This run uses the IHP SG13G2 PDK with a modified .lib file. The gates' delay, capacitance and power values were changed, so the results differ from those of the original IHP SG13G2. The other PDK files (.lef, .gds, wire RC) are unchanged.

==> src/rtl/handshake_fifo_if.sv <==
// handshake_fifo_if -- push/pop handshake bundle for handshake_fifo.
//   push side : push_valid_in, data_in (producer -> FIFO), push_grant_out (FIFO -> producer)
//   pop side  : pop_valid_out, data_out (FIFO -> consumer), pop_grant_in (consumer -> FIFO)
//   status    : count_out, number of stored elements 0..DEPTH
// The slave modport is the FIFO side; master is the producer/consumer side.
interface handshake_fifo_if #(
    parameter int DATA_WIDTH = 17,
    parameter int DEPTH      = 8
);
    logic                       push_valid_in;
    logic                       push_grant_out;
    logic [DATA_WIDTH-1:0]      data_in;
    logic                       pop_valid_out;
    logic                       pop_grant_in;
    logic [DATA_WIDTH-1:0]      data_out;
    logic [$clog2(DEPTH):0]     count_out;

    modport slave (
        input  push_valid_in, data_in, pop_grant_in,
        output push_grant_out, pop_valid_out, data_out, count_out
    );

    modport master (
        output push_valid_in, data_in, pop_grant_in,
        input  push_grant_out, pop_valid_out, data_out, count_out
    );
endinterface

==> src/rtl/handshake_fifo.sv <==
// handshake_fifo -- first-word fall-through FIFO with valid/grant handshakes.
//   clk   : single clock, rising edge
//   rst_n : asynchronous active-low reset (pointers and count only)
//   bus   : handshake_fifo_if.slave (push/pop handshakes, data, count)
// Grants and valids are decoded from the registered count only, so there is
// no combinational path from push_valid_in/pop_grant_in to the handshake outputs.
// Payload (including the producer's parity bit) is stored and returned untouched.
module handshake_fifo #(
    parameter int DATA_WIDTH = 17,
    parameter int DEPTH      = 8
) (
    input  logic             clk,
    input  logic             rst_n,
    handshake_fifo_if.slave  bus
);
    localparam int AW = $clog2(DEPTH);
    localparam int CW = AW + 1;
    localparam logic [CW-1:0] FULL = CW'(DEPTH);

    logic [AW-1:0]         wr_ptr_q, wr_ptr_d;
    logic [AW-1:0]         rd_ptr_q, rd_ptr_d;
    logic [CW-1:0]         count_q,  count_d;
    logic [DATA_WIDTH-1:0] mem [DEPTH];

    logic not_full, not_empty, push_fire, pop_fire;

    assign not_full  = (count_q != FULL);
    assign not_empty = (count_q != '0);
    // rst_n gate keeps a push during reset from touching storage.
    assign push_fire = bus.push_valid_in && not_full && rst_n;
    assign pop_fire  = bus.pop_grant_in  && not_empty;

    assign bus.push_grant_out = not_full;
    assign bus.pop_valid_out  = not_empty;
    assign bus.count_out      = count_q;
    // Mask stale (never reset) storage when empty.
    assign bus.data_out       = not_empty ? mem[rd_ptr_q] : '0;

    always_comb begin
        wr_ptr_d = wr_ptr_q;
        rd_ptr_d = rd_ptr_q;
        count_d  = count_q;
        // DEPTH is a power of two, so natural AW-bit overflow is the wrap.
        if (push_fire) wr_ptr_d = wr_ptr_q + 1'b1;
        if (pop_fire)  rd_ptr_d = rd_ptr_q + 1'b1;
        case ({push_fire, pop_fire})
            2'b10:   count_d = count_q + 1'b1;
            2'b01:   count_d = count_q - 1'b1;
            default: count_d = count_q;
        endcase
    end

    always_ff @(posedge clk or negedge rst_n) begin
        if (!rst_n) begin
            wr_ptr_q <= '0;
            rd_ptr_q <= '0;
            count_q  <= '0;
        end else begin
            wr_ptr_q <= wr_ptr_d;
            rd_ptr_q <= rd_ptr_d;
            count_q  <= count_d;
        end
    end

    always_ff @(posedge clk) begin
        if (push_fire) mem[wr_ptr_q] <= bus.data_in;
    end
endmodule

==> src/flat_wrapper.sv <==
// flat-port wrapper written by rule: the top's interface ports become plain ports
module handshake_fifo_flat 
#(
    parameter int DATA_WIDTH = 17,
    parameter int DEPTH      = 8
)
  (clk, rst_n, bus_push_valid_in, bus_data_in, bus_pop_grant_in, bus_push_grant_out, bus_pop_valid_out, bus_data_out, bus_count_out);
  handshake_fifo_if #(.DATA_WIDTH(DATA_WIDTH), .DEPTH(DEPTH)) bus_i ();
  input  logic clk;
  input  logic rst_n;
  input wire logic [$bits(bus_i.push_valid_in)-1:0] bus_push_valid_in;
  input wire logic [$bits(bus_i.data_in)-1:0] bus_data_in;
  input wire logic [$bits(bus_i.pop_grant_in)-1:0] bus_pop_grant_in;
  output wire logic [$bits(bus_i.push_grant_out)-1:0] bus_push_grant_out;
  output wire logic [$bits(bus_i.pop_valid_out)-1:0] bus_pop_valid_out;
  output wire logic [$bits(bus_i.data_out)-1:0] bus_data_out;
  output wire logic [$bits(bus_i.count_out)-1:0] bus_count_out;
  assign bus_i.push_valid_in = bus_push_valid_in;
  assign bus_i.data_in = bus_data_in;
  assign bus_i.pop_grant_in = bus_pop_grant_in;
  assign bus_push_grant_out = bus_i.push_grant_out;
  assign bus_pop_valid_out = bus_i.pop_valid_out;
  assign bus_data_out = bus_i.data_out;
  assign bus_count_out = bus_i.count_out;
  handshake_fifo #(.DATA_WIDTH(DATA_WIDTH), .DEPTH(DEPTH)) u_core (.clk(clk), .rst_n(rst_n), .bus(bus_i));
endmodule
==> config.mk <==
export PLATFORM = ihp-sg13g2
export DESIGN_NAME = handshake_fifo_flat
export DESIGN_NICKNAME = d
export VERILOG_FILES = /design/src/rtl/handshake_fifo_if.sv /design/src/rtl/handshake_fifo.sv /design/src/flat_wrapper.sv
export SDC_FILE = /design/constraint.sdc
export NUM_CORES = 1
export LEC_CHECK = 0
export BUFFER_PORTS_ARGS = -buffer_cell sg13g2_buf_4
export CORE_UTILIZATION = 45
export DETAILED_ROUTE_END_ITERATION = 10
export LIB_FILES = /design/modified/sg13g2_stdcell_typ_1p20V_25C.lib
export MAX_ROUTING_LAYER = Metal4
export PLACE_DENSITY = 0.67
export SYNTH_ARGS = -nofsm -noshare
export SYNTH_HDL_FRONTEND = slang
export SYNTH_SLANG_ARGS = --single-unit
==> constraint.sdc <==
create_clock -name clk -period 1.39 [get_ports clk]
set_input_delay 0.2085 -clock clk [delete_from_list [all_inputs] [get_ports clk]]
set_output_delay 0.2085 -clock clk [all_outputs]
set_load 0.01 [all_outputs]
==> ihp-sg13g2_excerpts/config.mk <==
# Excerpt of ihp-sg13g2/config.mk
# The design's config.mk overrides what is set with ?=.
export DONT_USE_CELLS += \
sg13g2_lgcp_1 \
sg13g2_sighold \
sg13g2_slgcp_1 \
sg13g2_dfrbp_2
export CORE_MARGIN ?= 17.5
export PLACE_DENSITY ?= 0.65
export MIN_ROUTING_LAYER    ?= Metal2
export MAX_ROUTING_LAYER    ?= Metal5
==> ihp-sg13g2_excerpts/tech.lef <==
# Excerpt of ihp-sg13g2/lef/sg13g2_tech.lef
LAYER Metal2
  TYPE ROUTING ;
  DIRECTION VERTICAL ;
  PITCH 0.48 ;
  WIDTH 0.20 ;
END Metal2
LAYER Metal3
  TYPE ROUTING ;
  DIRECTION HORIZONTAL ;
  PITCH 0.42 ;
  WIDTH 0.20 ;
END Metal3
LAYER Metal4
  TYPE ROUTING ;
  DIRECTION VERTICAL ;
  PITCH 0.48 ;
  WIDTH 0.20 ;
END Metal4
LAYER Metal5
  TYPE ROUTING ;
  DIRECTION HORIZONTAL ;
  PITCH 0.42 ;
  WIDTH 0.20 ;
END Metal5
# Excerpt of ihp-sg13g2/lef/sg13g2_stdcell.lef
SITE CoreSite
  CLASS CORE ;
  SIZE 0.48 BY 3.78 ;
END CoreSite
==> ihp-sg13g2_excerpts/setRC.tcl <==
# Excerpt of ihp-sg13g2/setRC.tcl
# Resistance in kohm and capacitance in pF, per um of wire. Final timing uses extracted values instead.
set_layer_rc -layer Metal2 -resistance 2.53519E-03 -capacitance 1.69121E-04
set_layer_rc -layer Metal3 -resistance 1.54329E-03 -capacitance 1.82832E-04
set_layer_rc -layer Metal4 -resistance 6.31424E-04 -capacitance 1.66454E-04
set_layer_rc -layer Metal5 -resistance 6.84051E-04 -capacitance 8.57431E-05
set_wire_rc -signal -resistance 2.07259E-03 -capacitance 1.73072E-04
set_wire_rc -clock -resistance 2.48603E-03 -capacitance 1.44812E-04
==> ihp-sg13g2_excerpts/modified/cells.lib <==
/* modified .lib: these are not the original PDK's values */
/* An excerpt, not the whole library; the values are the modified ones that the flow read. It holds,
   for a selection of cell families, the type with the most total area after synthesis of the first
   run. It also covers part of the worst setup path after synthesis of the first run. Some of that
   path's arcs have their delay table, with only the index points near the path's slews and loads.
   Where several tables fit an arc's edges, the slowest sets its delay; tables that set no delay on
   this path are left out. The other tables are samples, cut to their first index points. Everything
   else is left out. */
/* /design/modified/sg13g2_stdcell_typ_1p20V_25C.lib (modified) */
library (sg13g2_stdcell_typ_1p20V_25C) {
  delay_model : table_lookup;
  capacitive_load_unit (1,pf);
  leakage_power_unit : "1pW";
  time_unit : "1ns";
  voltage_unit : "1V";
  nom_voltage : 1.2;
  power_lut_template (POWER_7x7ds1) {
    variable_1 : input_transition_time;
    variable_2 : total_output_net_capacitance;
  }
  lu_table_template (TIMING_DELAY_7x7ds1) {
    variable_1 : input_net_transition;
    variable_2 : total_output_net_capacitance;
  }
  power_lut_template (passive_POWER_7x1ds1) {
    variable_1 : input_transition_time;
  }
  cell (sg13g2_a21oi_2) {
    area : 14.5152;
    pin (Y) {
      direction : "output";
      function : "!((A1*A2)+B1)";
      timing () {
        related_pin : "A1";
        timing_sense : negative_unate;
        timing_type : combinational;
        cell_rise (TIMING_DELAY_7x7ds1) {
          index_1 ("0.0186, 0.0966");
          index_2 ("0.001, 0.0468");
          values ( \
            "0.0533615, 0.22315", \
            "0.0841224, 0.263616" \
          );
        }
      }
    }
    pin (A1) {
      direction : "input";
      capacitance : 0.00558052;
    }
    pin (A2) {
      direction : "input";
      capacitance : 0.00583707;
    }
    pin (B1) {
      direction : "input";
      capacitance : 0.00541451;
    }
  }
  cell (sg13g2_a22oi_1) {
    area : 10.8486;
    cell_leakage_power : 187.468;
    pin (Y) {
      direction : "output";
      function : "!((A1*A2)+(B1*B2))";
    }
    pin (A1) {
      direction : "input";
      capacitance : 0.00297947;
    }
    pin (A2) {
      direction : "input";
      capacitance : 0.00297186;
    }
    pin (B1) {
      direction : "input";
      capacitance : 0.00291636;
    }
    pin (B2) {
      direction : "input";
      capacitance : 0.00289477;
    }
  }
  cell (sg13g2_and3_1) {
    area : 12.7008;
    cell_leakage_power : 168.661;
    pin (X) {
      direction : "output";
      function : "(A*B*C)";
    }
    pin (A) {
      direction : "input";
      capacitance : 0.00273858;
    }
    pin (B) {
      direction : "input";
      capacitance : 0.00271556;
    }
    pin (C) {
      direction : "input";
      capacitance : 0.00272428;
    }
  }
  cell (sg13g2_and4_1) {
    area : 14.5152;
    pin (X) {
      direction : "output";
      function : "(A*B*C*D)";
      timing () {
        related_pin : "D";
        timing_sense : positive_unate;
        timing_type : combinational;
        cell_rise (TIMING_DELAY_7x7ds1) {
          index_1 ("0.174, 0.3294");
          index_2 ("0.001, 0.0234");
          values ( \
            "0.212606, 0.307837", \
            "0.248269, 0.346563" \
          );
        }
      }
    }
    pin (A) {
      direction : "input";
      capacitance : 0.00255935;
    }
    pin (B) {
      direction : "input";
      capacitance : 0.00269545;
    }
    pin (C) {
      direction : "input";
      capacitance : 0.00269049;
    }
    pin (D) {
      direction : "input";
      capacitance : 0.00269908;
    }
  }
  cell (sg13g2_buf_8) {
    area : 23.5872;
    cell_leakage_power : 713.471;
    pin (X) {
      direction : "output";
      function : "A";
      timing () {
        related_pin : "A";
        timing_sense : positive_unate;
        timing_type : combinational;
        cell_fall (TIMING_DELAY_7x7ds1) {
          index_1 ("0.0186, 0.0966");
          index_2 ("0.001, 0.1872");
          values ( \
            "0.0983436, 0.200591", \
            "0.156309, 0.260444" \
          );
        }
      }
    }
    pin (A) {
      direction : "input";
      capacitance : 0.00985065;
    }
  }
  cell (sg13g2_dfrbpq_1) {
    area : 48.9888;
    cell_leakage_power : 934.244;
    pin (Q) {
      direction : "output";
      function : "IQ";
      timing () {
        related_pin : "CLK";
        timing_sense : non_unate;
        timing_type : rising_edge;
        cell_fall (TIMING_DELAY_7x7ds1) {
          index_1 ("0.0186, 0.0966, 0.174");
          index_2 ("0.001, 0.0234, 0.039");
          values ( \
            "0.178971, 0.242577, 0.282728", \
            "0.222597, 0.286349, 0.326659", \
            "0.251925, 0.315644, 0.35591" \
          );
        }
      }
    }
    pin (CLK) {
      direction : "input";
      capacitance : 0.00324053;
      internal_power () {
        rise_power (passive_POWER_7x1ds1) {
          index_1 ("0.0186, 0.0966");
          values ( \
            "0.0142504, 0.013752" \
          );
        }
      }
    }
    pin (D) {
      direction : "input";
      capacitance : 0.00166096;
    }
    pin (RESET_B) {
      direction : "input";
      capacitance : 0.00595139;
    }
    ff (IQ,IQN) {
      clear : "RESET_B'";
      clocked_on : "CLK";
      next_state : "D";
    }
  }
  cell (sg13g2_inv_1) {
    area : 5.4432;
    cell_leakage_power : 78.754;
    pin (Y) {
      direction : "output";
      function : "!(A)";
      timing () {
        related_pin : "A";
        timing_sense : negative_unate;
        timing_type : combinational;
        cell_rise (TIMING_DELAY_7x7ds1) {
          index_1 ("0.0186, 0.0966");
          index_2 ("0.001, 0.0234");
          values ( \
            "0.0234438, 0.0967825", \
            "0.0454101, 0.145212" \
          );
        }
      }
    }
    pin (A) {
      direction : "input";
      capacitance : 0.00235131;
    }
  }
  cell (sg13g2_mux2_1) {
    area : 18.144;
    cell_leakage_power : 337.484;
    pin (X) {
      direction : "output";
      function : "(!S*A0)+(S*A1)";
      timing () {
        related_pin : "S";
        timing_sense : negative_unate;
        timing_type : combinational;
        when : "(A0 * !A1)";
        cell_fall (TIMING_DELAY_7x7ds1) {
          index_1 ("0.0186, 0.0966, 0.174");
          index_2 ("0.001, 0.0234");
          values ( \
            "0.163556, 0.241527", \
            "0.202951, 0.280836", \
            "0.228054, 0.305801" \
          );
        }
      }
      internal_power () {
        related_pin : "S";
        rise_power (POWER_7x7ds1) {
          index_1 ("0.0186, 0.0966");
          index_2 ("0.001, 0.0234, 0.039");
          values ( \
            "0.0106198, 0.0110651, 0.0110973", \
            "0.010513, 0.0109357, 0.011004" \
          );
        }
      }
    }
    pin (A0) {
      direction : "input";
      capacitance : 0.00214102;
    }
    pin (A1) {
      direction : "input";
      capacitance : 0.00222115;
    }
    pin (S) {
      direction : "input";
      capacitance : 0.00388874;
    }
  }
  cell (sg13g2_nand2b_1) {
    area : 9.072;
    cell_leakage_power : 151.769;
    pin (Y) {
      direction : "output";
      function : "!(!A_N*B)";
      timing () {
        related_pin : "A_N";
        timing_sense : positive_unate;
        timing_type : combinational;
        cell_rise (TIMING_DELAY_7x7ds1) {
          index_1 ("0.0186, 0.0966");
          index_2 ("0.001, 0.0234, 0.039");
          values ( \
            "0.056778, 0.128144, 0.175582", \
            "0.0931308, 0.165119, 0.21276" \
          );
        }
      }
    }
    pin (A_N) {
      direction : "input";
      capacitance : 0.00228702;
    }
    pin (B) {
      direction : "input";
      capacitance : 0.00308588;
    }
  }
  cell (sg13g2_nor2_1) {
    area : 7.2576;
    cell_leakage_power : 97.0205;
    pin (Y) {
      direction : "output";
      function : "!(A+B)";
      timing () {
        related_pin : "A";
        timing_sense : negative_unate;
        timing_type : combinational;
        cell_rise (TIMING_DELAY_7x7ds1) {
          index_1 ("0.0186, 0.0966, 0.174");
          index_2 ("0.001, 0.0234");
          values ( \
            "0.0381726, 0.157354", \
            "0.0597056, 0.185676", \
            "0.0714059, 0.210388" \
          );
        }
      }
    }
    pin (A) {
      direction : "input";
      capacitance : 0.00246295;
    }
    pin (B) {
      direction : "input";
      capacitance : 0.00236444;
    }
  }
  cell (sg13g2_o21ai_1) {
    area : 9.072;
    cell_leakage_power : 162.099;
    pin (Y) {
      direction : "output";
      function : "!((A1+A2)*B1)";
      timing () {
        related_pin : "A1";
        timing_sense : negative_unate;
        timing_type : combinational;
        cell_rise (TIMING_DELAY_7x7ds1) {
          index_1 ("0.0186, 0.0966");
          index_2 ("0.001, 0.0234");
          values ( \
            "0.0608258, 0.203501", \
            "0.086767, 0.232989" \
          );
        }
      }
      internal_power () {
        related_pin : "B1";
        rise_power (POWER_7x7ds1) {
          index_1 ("0.0186, 0.0966");
          index_2 ("0.001, 0.0234, 0.039");
          values ( \
            "0.00262373, 0.00341938, 0.00340757", \
            "0.00238613, 0.00305371, 0.00311408" \
          );
        }
      }
    }
    pin (A1) {
      direction : "input";
      capacitance : 0.00357384;
    }
    pin (A2) {
      direction : "input";
      capacitance : 0.00354104;
    }
    pin (B1) {
      direction : "input";
      capacitance : 0.00340221;
    }
  }
  cell (sg13g2_or4_1) {
    area : 14.5152;
    cell_leakage_power : 204.78;
    pin (X) {
      direction : "output";
      function : "(A+B+C+D)";
      timing () {
        related_pin : "A";
        timing_sense : positive_unate;
        timing_type : combinational;
        cell_rise (TIMING_DELAY_7x7ds1) {
          index_1 ("0.0186, 0.0966, 0.174");
          index_2 ("0.001, 0.0234");
          values ( \
            "0.0601195, 0.1221", \
            "0.0984607, 0.160305", \
            "0.124955, 0.187899" \
          );
        }
      }
    }
    pin (A) {
      direction : "input";
      capacitance : 0.00209616;
    }
    pin (B) {
      direction : "input";
      capacitance : 0.00202269;
    }
    pin (C) {
      direction : "input";
      capacitance : 0.00199616;
    }
    pin (D) {
      direction : "input";
      capacitance : 0.00192965;
    }
  }
  cell (sg13g2_tiehi) {
    area : 7.2576;
    cell_leakage_power : 106.842;
    pin (L_HI) {
      direction : "output";
      function : "1";
    }
  }
  cell (sg13g2_xnor2_1) {
    area : 14.5152;
    cell_leakage_power : 264.883;
    pin (Y) {
      direction : "output";
      function : "!(A^B)";
      timing () {
        related_pin : "A";
        timing_sense : non_unate;
        timing_type : combinational;
        cell_rise (TIMING_DELAY_7x7ds1) {
          index_1 ("0.0186, 0.0966, 0.174");
          index_2 ("0.001, 0.0234, 0.039");
          values ( \
            "0.0723468, 0.247932, 0.367542", \
            "0.108977, 0.290715, 0.410809", \
            "0.131733, 0.327668, 0.448799" \
          );
        }
      }
    }
    pin (A) {
      direction : "input";
      capacitance : 0.00494718;
    }
    pin (B) {
      direction : "input";
      capacitance : 0.00447771;
    }
  }
}
Results with the modified .lib:
-- Use of the excerpt's cells after synthesis of the first run
- cells by type (cell ; count ; area (um^2)):
    dfrbpq_1 ; 146 ; 7152.4
    mux2_1 ; 137 ; 2485.7
    o21ai_1 ; 72 ; 653.2
    nand2b_1 ; 68 ; 616.9
    a22oi_1 ; 34 ; 368.9
    and3_1 ; 19 ; 241.3
    buf_8 ; 9 ; 212.3
    xnor2_1 ; 6 ; 87.1
    a21oi_2 ; 2 ; 29.0
    nor2_1 ; 4 ; 29.0
    inv_1 ; 4 ; 21.8
    and4_1 ; 1 ; 14.5
    or4_1 ; 1 ; 14.5
    tiehi ; 1 ; 7.3
    other types (17) ; 75 ; 731.2
    total ; 579 ; 12665.0

-- Slew, load and delay along the worst setup path after synthesis of the first run
No wires, ideal clock.
- kind: flip-flop to flip-flop
- launch clock arrival: 0.0000 ns
- arcs (cell ; pins ; edges ; input transition (ns) ; fanout ; output load (pF) ; arc delay (ns)):
    dfrbpq_1 ; CLK -> Q ; rise -> fall ; 0.0000 ; 2 ; 0.0197 ; 0.2216
    buf_8 ; A -> X ; fall -> fall ; 0.0790 ; 9 ; 0.0304 ; 0.1595
    a21oi_2 ; A1 -> Y ; fall -> rise ; 0.0450 ; 8 ; 0.0282 ; 0.1665
    and4_1 ; D -> X ; rise -> rise ; 0.1789 ; 1 ; 0.0100 ; 0.2521
    buf_8 ; A -> X ; rise -> rise ; 0.0754 ; 8 ; 0.0375 ; 0.1526
    buf_8 ; A -> X ; rise -> rise ; 0.0536 ; 10 ; 0.0392 ; 0.1372
    mux2_1 ; S -> X ; rise -> fall ; 0.0535 ; 1 ; 0.0017 ; 0.1835
- data arrival time: 1.2730 ns
- required time: 1.2462 ns
- slack: -0.0268 ns

Results with the modified .lib:
==> qor.csv, run 1 <==
metric,value,unit
TritonCTS clock tree,built,
Post-synth top flop,dfrbpq_1,
vias in the first global route,5394,
WL final,24200,um
CP most frequent cell,buf_8,
"CP delay by family, top",buffers and inverters,
Yosys top cell area share,56.5,%
Post-DP HPWL,16200,um
Multi-input gate area,4920,um^2
Starting Density,45.6,%
CP Buf/Inv Count,4,
Max-slew headroom,85.4,%
drt pass-1 iters,4,
critical path type,flip-flop to primary output,
"Setup violations, final",162,
Fin. Hold Viols,0,
DR vias/cell,5.66,
share of post-route cells with drive strength above 1,21.7,%
number of diodes,0,
clk sinks,146,
failing checks,"max-fanout violations, negative setup slack",
Critical Path Slowest Stage Cell,dfrbpq_2,
CP Max Fanout,8,
Max Clock Skew,0.00789,ns
Syn Area/Cell,21.9,um^2
post-synthesis instance area,12700,um^2
DIE WIDTH,203,um
uppermost routed layer,Metal4,
WP data arrival,1.95,ns
#FFs+latches synth,146,
Area Growth Syn to Fin,38.5,%
MaxCap Viol Count,0,
initial antenna violation count,0,
termination of the worst setup path,bus_data_out[10],
io pins,44,
RD Place Congestion,0.589,
CP Depth,8,
R2R Setup Slk,-0.37,ns
nets,903,
Buffers on Ports,43,
fin util,63.1,%
reg2reg start,u_core.bus.count_out[2],
Max Slew Vio Count,0,
Worst-Skew Late Latency,0.67,ns
Routed Metal3 length,10400,um
die area,41100,um^2
total track usage,11.0,%
startpoint types,flip-flop,
unrepaired setup endpoints after global routing,true,
Metal4 wire length,309,um
Synth Instances,579,
FF-to-FF path depth,9,
max-fanout violation count,1,
leak pwr,1.35,uW
synth unique cells,31,
fillers,1304,
Worst R2R End,u_core.mem[1][3],
Worst Max-Slew Pin Slew,0.367,ns
gr ovfl total,0,
Hold WC Path Type,input pin to flip-flop,
Area contributors post-synth,"dfrbpq_1, mux2_1, o21ai_1",
largest net degree at the start of global routing,17,
Critical Path RT,1.18,ns
wire length on Metal2,13500,um
initial DRC count,239,
drt drc,0,
register area share after synthesis,56.5,%
first-pass GRT wire length,37300,um
Well Taps,0,
htree depth,5,
fmax,464,MHz
"antenna viol nets, final",0,
Wirelength per Cell,27.1,um
crit-path cells,buf_8 > buf_8 > buf_16 > nand2b_1 > o21ai_1 > a22oi_1 > and3_1 > buf_8,
Root Driver,buf_8,
min setup slack post-route,-0.766,ns
CTS buffer count,49,
routed vias,5062,
Cell Pwr Density,1640,nW/um^2
FP Rows,44,
Yosys warning total,1,
Sequential Area,7160,um^2
clock buffer depth,3,
Crit. Startpoint,u_core.rd_ptr_q[1],
outcome,"finished, violations left",
Power Total,28800,uW
slowest cell delay on critical path,0.27,ns
core area,27800,um^2
VDD IR max,26600,uV
fin crit share,155,%
die outline height,203,um
"CTS clk-pin slew, worst paths",0.04,ns
fin crit period,2.16,ns
"area leader, netlist",dfrbpq_1,
endpoint class of the critical path,primary output,
==> metrics by stage <==
step                hold WS (ns)  instance area, um^2  cells  TNS [ns]  worst slack, ns
floorplan                  0.321                13700    714         0          0.00171
global placement           0.360                14600    793    -11.15           -0.233
detailed placement         0.362                14700    794    -14.83           -0.320
CTS                       0.0247                17300    890    -19.86           -0.811
global route              0.0843                17500    894    -60.82           -0.876
finish                    0.0509                17500    894    -48.19           -0.766
==> worst reg2reg max path: cells and delay by family (launching register included) <==
family                 cells  stage delay, ns
buffers and inverters      5            0.74
muxes                      1            0.16
DFF                        1            0.23
and+or+nand+nor            2            0.32
AOI/OAI and AO/OA          1            0.17
==> flip-flops by register name (all words and copies together) (netlist names) <==
signal                cells
u_core.mem              136
u_core.bus.count_out      4
u_core.rd_ptr_q           3
u_core.wr_ptr_q           3
==> cells in the final DEF, fill, tap and decap left out, types with 4 or more instances in the layout <==
| master | count |
|---|---|
| a22oi_1 | 34 |
| buf_1 | 36 |
| buf_16 | 26 |
| dfrbpq_1 | 141 |
| and3_2 | 4 |
| nand3_1 | 7 |
| nand2_2 | 5 |
| o21ai_1 | 72 |
| a21oi_1 | 6 |
| buf_2 | 30 |
| nand2b_1 | 68 |
| dfrbpq_2 | 5 |
| nor2_1 | 4 |
| buf_4 | 37 |
| dlygate4sd3_1 | 18 |
| tiehi | 136 |
| mux2_1 | 137 |
| xnor2_1 | 6 |
| and3_1 | 15 |
| buf_8 | 81 |
==> cell usage after synthesis, drive strengths merged (2+ instances only) <==
| library cell | n |
|---|---|
| dfrbpq | 146 |
| mux2 | 137 |
| o21ai | 72 |
| nand2b | 68 |
| buf | 48 |
| a22oi | 34 |
| and3 | 19 |
| a21oi | 8 |
| nand2 | 7 |
| nand3 | 7 |
| xnor2 | 6 |
| inv | 4 |
| nor2 | 4 |
| nand4 | 3 |
| nor2b | 3 |
| nor3 | 3 |
| nand3b | 2 |
==> metal layers <==
| layer | vias to the layer above | GRT usage, % |
|---|---|---|
| Metal4 | 0 | 0.0540 |
| Metal3 | 79 | 12.6 |
| Metal2 | 2305 | 20.0 |
| Metal1 | 2678 | - |
| Metal5 | - | - |
==> cell type report <==
type | count | area share (%)
multi-input combinational | 380 | 28.0
tie | 136 | 5.63
sequential | 146 | 40.8
inverter | 4 | 0.134
clock buffer | 63 | 9.30
timing repair buffer | 165 | 16.1
==> where the power goes <==
| part | switching (uW) | internal, uW |
|---|---|---|
| clock network | 1710 | 6310 |
| logic | 2730 | 6430 |
| registers | 708 | 10900 |
| total | 5150 | 23600 |
==> repair_timing <==
item,CTS,global route
gates resized for setup,76,26
pin swaps,17,15
setup buffers,19,7
hold buffers,18,0
endpoints found under the hold margin,139,0
endpoints found under the setup margin,98,160
==> worst min-delay path by stage <==
stage          depth (start not counted)               from                       to  slack [ns]
4_1_cts                                6  bus_push_valid_in  u_core.bus.count_out[3]        0.02
2_1_floorplan                          0              rst_n  u_core.bus.count_out[0]        0.32
3_5_place_dp                           1   u_core.mem[7][5]         u_core.mem[7][5]        0.36
5_1_grt                                6  bus_push_valid_in  u_core.bus.count_out[3]        0.08
6_report                               6  bus_push_valid_in  u_core.bus.count_out[3]        0.05
3_3_place_gp                           1   u_core.mem[3][9]         u_core.mem[3][9]        0.36
==> cells by family (layout without fill, tap and decap cells) <==
kind of cell | count (synthesis) | after routing | share of synthesized area, %
flops | 146 | 146 | 56.5
xor+xnor | 7 | 7 | 0.802
simple gates | 120 | 120 | 9.28
other cells | 1 | 136 | 0.0573
mux | 137 | 137 | 19.6
compound gates | 116 | 116 | 8.94
buf+inv | 52 | 232 | 4.81
No activity file was read; power rests on OpenSTA's default activity.
==> run 2, diff against run 1 <==
--- a/config.mk
+++ b/config.mk
@@ -8,2 +8,3 @@
 export BUFFER_PORTS_ARGS = -buffer_cell sg13g2_buf_4
+export CAP_MARGIN = 20
 export CORE_UTILIZATION = 45
--- a/constraint.sdc
+++ b/constraint.sdc
@@ -3,2 +3,2 @@
 set_output_delay 0.2085 -clock clk [all_outputs]
-set_load 0.01 [all_outputs]
+set_load 0.05 [all_outputs]
Results with the modified .lib:
==> run 2 against run 1 <==
Net effect:
- the run still ends with max-fanout violations, negative setup slack unresolved
- die area stayed put
- combinational power rose by 25%
- global-route usage grew 0.17 points
- largest power group unchanged
- non-clock buffer count shrank 5
- flip-flop and latch count unchanged
- worst setup slack gained 0.0031 ns
- largest cell class unchanged
- register-to-register slack gained 0.06 ns
- count of clock-buffer cells in the layout unchanged
- wire length grew 1.8%
==> qor.csv, run 2 (synthesis gave the netlist of run 1 again) <==
metric,value,unit,change
vias in the first global route,5465,,was 5394
most frequent cells in the layout,"dfrbpq_1, mux2_1, tiehi",,unchanged
CP Max Fanout,7,,was 8
clock buffer depth,3,,unchanged
outcome,"finished, violations left",,unchanged
min setup slack post-route,-0.763,ns,was -0.766 ns
Buffers on Ports,43,,unchanged
die area,41100,um^2,unchanged
combinational share of power,36.9,%,was 31.8%
failing checks,"max-fanout violations, negative setup slack",,unchanged
endpoint class of the critical path,primary output,,unchanged
routed vias,5174,,was 5062
WP data arrival,1.94,ns,was 1.95 ns
Starting Density,45.6,%,unchanged
io pins,44,,unchanged
leak pwr,1.32,uW,was 1.35 uW
startpoint types,flip-flop,,unchanged
worst hold slack,0.0407,ns,was 0.0509 ns
htree depth,5,,unchanged
Worst R2R End,u_core.mem[7][2],,was u_core.mem[1][3]
DR vias/cell,5.81,,was 5.66
gr ovfl total,0,,unchanged
DIE WIDTH,203,um,unchanged
FF-to-FF path depth,9,,unchanged
Critical Path RT,1.18,ns,about the same
sw power,6180,uW,was 5150 uW
Area Growth Syn to Fin,41.7,%,was 38.5%
core area,27800,um^2,unchanged
fraction of power consumed by sequential logic,37.4,%,was 40.3%
Wirelength per Cell,27.7,um,was 27.1 um
Max Clock Skew,0.00533,ns,was 0.00789 ns
max reg flops,136,,unchanged
"antenna viol nets, final",0,,unchanged
Crit. Startpoint,u_core.rd_ptr_q[1],,unchanged
total track usage,11.2,%,was 11.0%
max-fanout violation count,1,,unchanged
unrepaired setup endpoints after global routing,true,,unchanged
fin util,64.6,%,was 63.1%
R2R Setup Slk,-0.31,ns,was -0.37 ns
die outline height,203,um,unchanged
Max Slew Vio Count,0,,unchanged
Internal Power,24900,uW,was 23600 uW
Root Driver,buf_8,,unchanged
"Setup violations, final",161,,was 162
CTS buffer count,49,,unchanged
FP Rows,44,,unchanged
"CTS clk-pin slew, worst paths",0.04,ns,about the same
clk sinks,146,,unchanged
fmax,464,MHz,about the same
initial antenna violation count,0,,unchanged
WL final,24600,um,was 24200 um
fillers,1264,,was 1304
TritonCTS clock tree,built,,unchanged
Worst Max-Slew Pin Slew,0.440,ns,was 0.367 ns
Post-DP HPWL,16700,um,was 16200 um
RD Place Congestion,0.610,,was 0.589
fin crit period,2.15,ns,was 2.16 ns
nets,898,,was 903
drt drc,0,,unchanged
VDD IR max,22300,uV,was 26600 uV
largest net degree at the start of global routing,17,,unchanged
Clk network pwr share,25.7,%,was 27.9%
share of post-route cells with drive strength above 1,23.9,%,was 21.7%
final non-filler cell area,18000,um^2,was 17500 um^2
Cell Pwr Density,1730,nW/um^2,was 1640 nW/um^2
number of diodes,0,,unchanged
critical path type,flip-flop to primary output,,unchanged
Max-slew headroom,82.5,%,was 85.4%
fin crit share,155,%,about the same
initial DRC count,233,,was 239
Fin. Hold Viols,0,,unchanged
first-pass GRT wire length,38100,um,was 37300 um
sw frac,19.9,%,was 17.9%
Well Taps,0,,unchanged
reg2reg start,u_core.bus.count_out[2],,unchanged
"Cell Area, Placed",14700,um^2,about the same
"commonest non-fill, non-tap cell in the layout",dfrbpq_1,,unchanged
Biggest register,u_core.mem,,unchanged
drt pass-1 iters,4,,unchanged
termination of the worst setup path,bus_data_out[15],,was bus_data_out[10]
MaxCap Viol Count,0,,unchanged
Hold WC Path Type,input pin to async pin,,was input pin to flip-flop
Worst-Skew Late Latency,0.67,ns,about the same
## run 2: cell count changes in the layout (fill, tap and decap cells not counted)
| cell | previous run | this run |
|---|---|---|
| buf_8 | 81 | 103 |
| and3_1 | 15 | 1 |
| and3_2 | 4 | 18 |
| buf_4 | 37 | 25 |
| buf_1 | 36 | 25 |
| buf_2 | 30 | 21 |
| buf_16 | 26 | 31 |
| inv_1 | 3 | 4 |
| nand2_1 | 2 | 3 |
| nand2_2 | 5 | 4 |
## run 2: critical path: stages (launching register included)
cell,delay [ns]
dfrbpq_2,0.32
buf_1,0.32
o21ai_1,0.11
a22oi_1,0.12
and3_2,0.20
buf_4,0.21
## run 2: layer usage
layer,vias up,wire length [um],track usage [%]
Metal3,113,10300,12.3
Metal4,0,947,0.130
Metal1,2670,-,-
Metal5,-,0,-
Metal2,2391,13400,20.8
## run 2: per-stage QoR
stage | worst slack (ns) | setup TNS, ns | cells | power (uW)
after floorplan | -0.0726 | -1.97 | 714 | 17500
after global placement | -0.216 | -6.36 | 789 | 20200
after detailed placement | -0.232 | -8.47 | 789 | 20400
after CTS | -0.779 | -21.97 | 883 | 30800
after global routing | -0.885 | -60.47 | 890 | 32000
final | -0.763 | -46.35 | 890 | 31100
## run 2: repair_timing
action | CTS | global route
hold buffers | 18 | 0
setup buffers | 12 | 9
hold endpoints to repair | 141 | 0
resized for setup | 94 | 28
setup endpoints to repair | 38 | 159
pin swaps | 28 | 11
## run 2: how the worst min path moves through the flow
stage                            from  depth (start not counted)                 end
floorplan                       rst_n                          0  u_core.rd_ptr_q[0]
global placement     u_core.mem[3][9]                          1    u_core.mem[3][9]
detailed placement  u_core.mem[3][14]                          1   u_core.mem[3][14]
CTS                             rst_n                          2  u_core.wr_ptr_q[0]
global route                    rst_n                          2  u_core.wr_ptr_q[0]
finish                          rst_n                          2  u_core.wr_ptr_q[2]
## run 2: power groups by stage
| stage | clock network [uW] | logic, uW | registers (uW) |
|---|---|---|---|
| 2_1_floorplan | 0 | 6020 | 11500 |
| 3_3_place_gp | 0 | 8540 | 11600 |
| 3_5_place_dp | 0 | 8660 | 11700 |
| 4_1_cts | 8010 | 11200 | 11600 |
| 5_1_grt | 8240 | 12000 | 11800 |
| 6_report | 7970 | 11500 | 11600 |
## run 2: area by class of cell
cell class,count,area (um^2),share of cell area [%]
flip-flops and latches,146,7160,39.9
multi-input cells,380,4910,27.4
repair buffers,160,3230,18.0
clock buffers,63,1630,9.09
tie cells,136,987,5.50
inverters,4,23.6,0.131
clock inverters,1,5.44,0.0303
==> run 3, diff against run 2 <==
- PLACE_DENSITY: 0.67 -> unset
- RECOVER_POWER: unset -> 100
- clock period: 1.39 -> 2.4 ns (I/O delays scaled with it)
Results with the modified .lib:
==> run 3 against run 2 <==
Net effect:
- the flow finishes with violations (max-fanout violations)
- sequential share of layout area is 3.0 points higher
- worst hold slack better by 0.051 ns
- final cell count is 3.7% lower
- die area did not move
- wire length shrank 5.5%
- first-iteration DRC count down 10%
- flip-flop and latch count unchanged
- clock skew grew 0.0025 ns
- final area shrank 7.2%
- critical path depth is 1 higher
- non-clock buffer count shrank 32
- critical endpoint is now bus_data_out[0]
- highest routed layer unchanged
==> qor.csv, run 3 (synthesis gave the netlist of run 1 again) <==
metric,value,unit,change
outcome,"finished, violations left",,unchanged
failing checks,max-fanout violations,,"was max-fanout violations, negative setup slack"
leak pwr,1.44,uW,was 1.32 uW
Critical Path RT,2.04,ns,was 1.18 ns
Cell Pwr Density,1020,nW/um^2,was 1730 nW/um^2
Setup TNS,0,ns,was -46.35 ns
fin crit share,99.6,%,
Routed Metal3 length,10400,um,was 10300 um
initial antenna violation count,0,,unchanged
DR vias/cell,5.74,,was 5.81
Worst Max-Slew Pin Slew,0.509,ns,was 0.440 ns
Hold WC Path Type,input pin to flip-flop,,was input pin to async pin
total track usage,10.5,%,was 11.2%
core area,27800,um^2,unchanged
VDD IR max,7930,uV,was 22300 uV
TritonCTS clock tree,built,,unchanged
Root Driver,buf_8,,unchanged
routed vias,4917,,was 5174
Worst-Skew Late Latency,0.67,ns,about the same
Clk network pwr share,27.1,%,was 25.7%
Post-DP HPWL,15800,um,was 16700 um
WP data arrival,2.03,ns,was 1.94 ns
fin crit period,2.39,ns,
Hold Startpoint,bus_push_valid_in,,
nets,866,,was 898
clk sinks,146,,unchanged
Max-slew headroom,79.7,%,was 82.5%
critical path type,flip-flop to primary output,,unchanged
Crit. Startpoint,u_core.rd_ptr_q[1],,unchanged
"antenna viol nets, final",0,,unchanged
Max Clock Skew,0.00783,ns,was 0.00533 ns
reg2reg start,u_core.bus.count_out[0],,was u_core.bus.count_out[2]
Starting Density,45.6,%,unchanged
CP Max Fanout,7,,unchanged
Fin. Hold Viols,0,,unchanged
Internal Power,13600,uW,was 24900 uW
Well Taps,0,,unchanged
largest net degree at the start of global routing,17,,unchanged
RD Place Congestion,0.583,,was 0.610
"Setup violations, final",0,,was 161
worst hold slack,0.0920,ns,was 0.0407 ns
"CTS clk-pin slew, worst paths",0.04,ns,about the same
wire length on Metal2,12500,um,was 13400 um
gr ovfl total,0,,unchanged
max reg flops,136,,unchanged
"commonest non-fill, non-tap cell in the layout",dfrbpq_1,,unchanged
die outline height,203,um,unchanged
vias in the first global route,5263,,was 5465
fraction of power consumed by sequential logic,39.6,%,was 37.4%
Metal4 wire length,405,um,was 947 um
Max Slew Vio Count,0,,unchanged
clock buffer depth,3,,unchanged
endpoint class of the critical path,primary output,,unchanged
FP Rows,44,,unchanged
initial DRC count,209,,was 233
io pins,44,,unchanged
htree depth,5,,unchanged
MaxCap Viol Count,0,,unchanged
combinational share of power,33.3,%,was 36.9%
fmax,418,MHz,
Buffers on Ports,43,,unchanged
CTS buffer count,49,,unchanged
Wirelength per Cell,27.2,um,was 27.7 um
share of post-route cells with drive strength above 1,16.9,%,was 23.9%
Area Growth Syn to Fin,31.6,%,was 41.7%
Power Total,17100,uW,was 31100 uW
sw power,3450,uW,was 6180 uW
drt drc,0,,unchanged
drt pass-1 iters,4,,unchanged
die area,41100,um^2,unchanged
most frequent cells in the layout,"dfrbpq_1, mux2_1, tiehi",,unchanged
first-pass GRT wire length,35700,um,was 38100 um
max-fanout violation count,1,,unchanged
Biggest register,u_core.mem,,unchanged
startpoint types,flip-flop,,unchanged
DIE WIDTH,203,um,unchanged
fin util,60.0,%,was 64.6%
number of diodes,0,,unchanged
sw frac,20.2,%,was 19.9%
WL final,23300,um,was 24600 um
unrepaired setup endpoints after global routing,true,,unchanged
## run 3: cell count changes in the layout (fill, tap and decap cells not counted), sizes merged
cell,before,now
buf,205,171
dlygate4sd2,0,1
dlygate4sd3,18,19
inv,5,4
## run 3: stage by stage
stage	std cells	worst slack (ns)	instance area (um^2)
2_1_floorplan	714	0.391	13600
3_3_place_gp	764	0.397	14100
3_5_place_dp	764	0.350	14100
4_1_cts	847	-0.0834	16200
5_1_grt	857	-0.0720	16700
6_report	857	0.00983	16700
## run 3: layout make-up
| type | instances | area [um^2] |
|---|---|---|
| fill | 1345 | 11100 |
| sequential | 146 | 7150 |
| multi-input combinational | 380 | 4900 |
| inverter | 4 | 21.8 |
| tie | 136 | 987 |
| timing repair buffer | 128 | 1980 |
| clock buffer | 63 | 1630 |
## run 3: power by group through the flow
stage | Sequential [uW] | Clock, uW | Combinational (uW)
4_1_cts | 6750 | 4650 | 4670
2_1_floorplan | 6640 | 0 | 3180
6_report | 6750 | 4630 | 5680
5_1_grt | 6850 | 4780 | 5980
3_3_place_gp | 6760 | 0 | 4310
3_5_place_dp | 6790 | 0 | 4350
## run 3: critical path, cell delays in order, from the launching register on
cell and delay [ns]:
dfrbpq_2 0.37, buf_8 0.24, buf_1 0.18, o21ai_1 0.08, a22oi_1 0.12, and3_2 0.22
buf_8 0.16
## run 3: what timing repair did
| action | CTS | global route |
|---|---|---|
| setup endpoints to repair | 18 | 17 |
| setup buffers | 1 | 10 |
| pin swaps | 0 | 11 |
| gates resized for setup | 43 | 54 |
| hold buffers | 19 | 0 |
| endpoints found under the hold margin | 129 | 0 |
## run 3: path summary, 6_finish.rpt
check	cells past startpoint	to	slack, ns
min reg2reg	1	u_core.mem[2][6]	0.37
max reg2reg	5	u_core.mem[7][9]	0.35
max in group asynchronous	3	u_core.rd_ptr_q[1]	1.10
max	6	bus_data_out[0]	0.01
min in group asynchronous	2	u_core.bus.count_out[3]	0.71
min	5	u_core.bus.count_out[3]	0.09
## run 3: metal layers
layer | share of wire (%) | GRT usage (%)
Metal5 | 0 | -
Metal4 | 1.7 | 0.0540
Metal3 | 44 | 12.6
Metal2 | 54 | 18.2
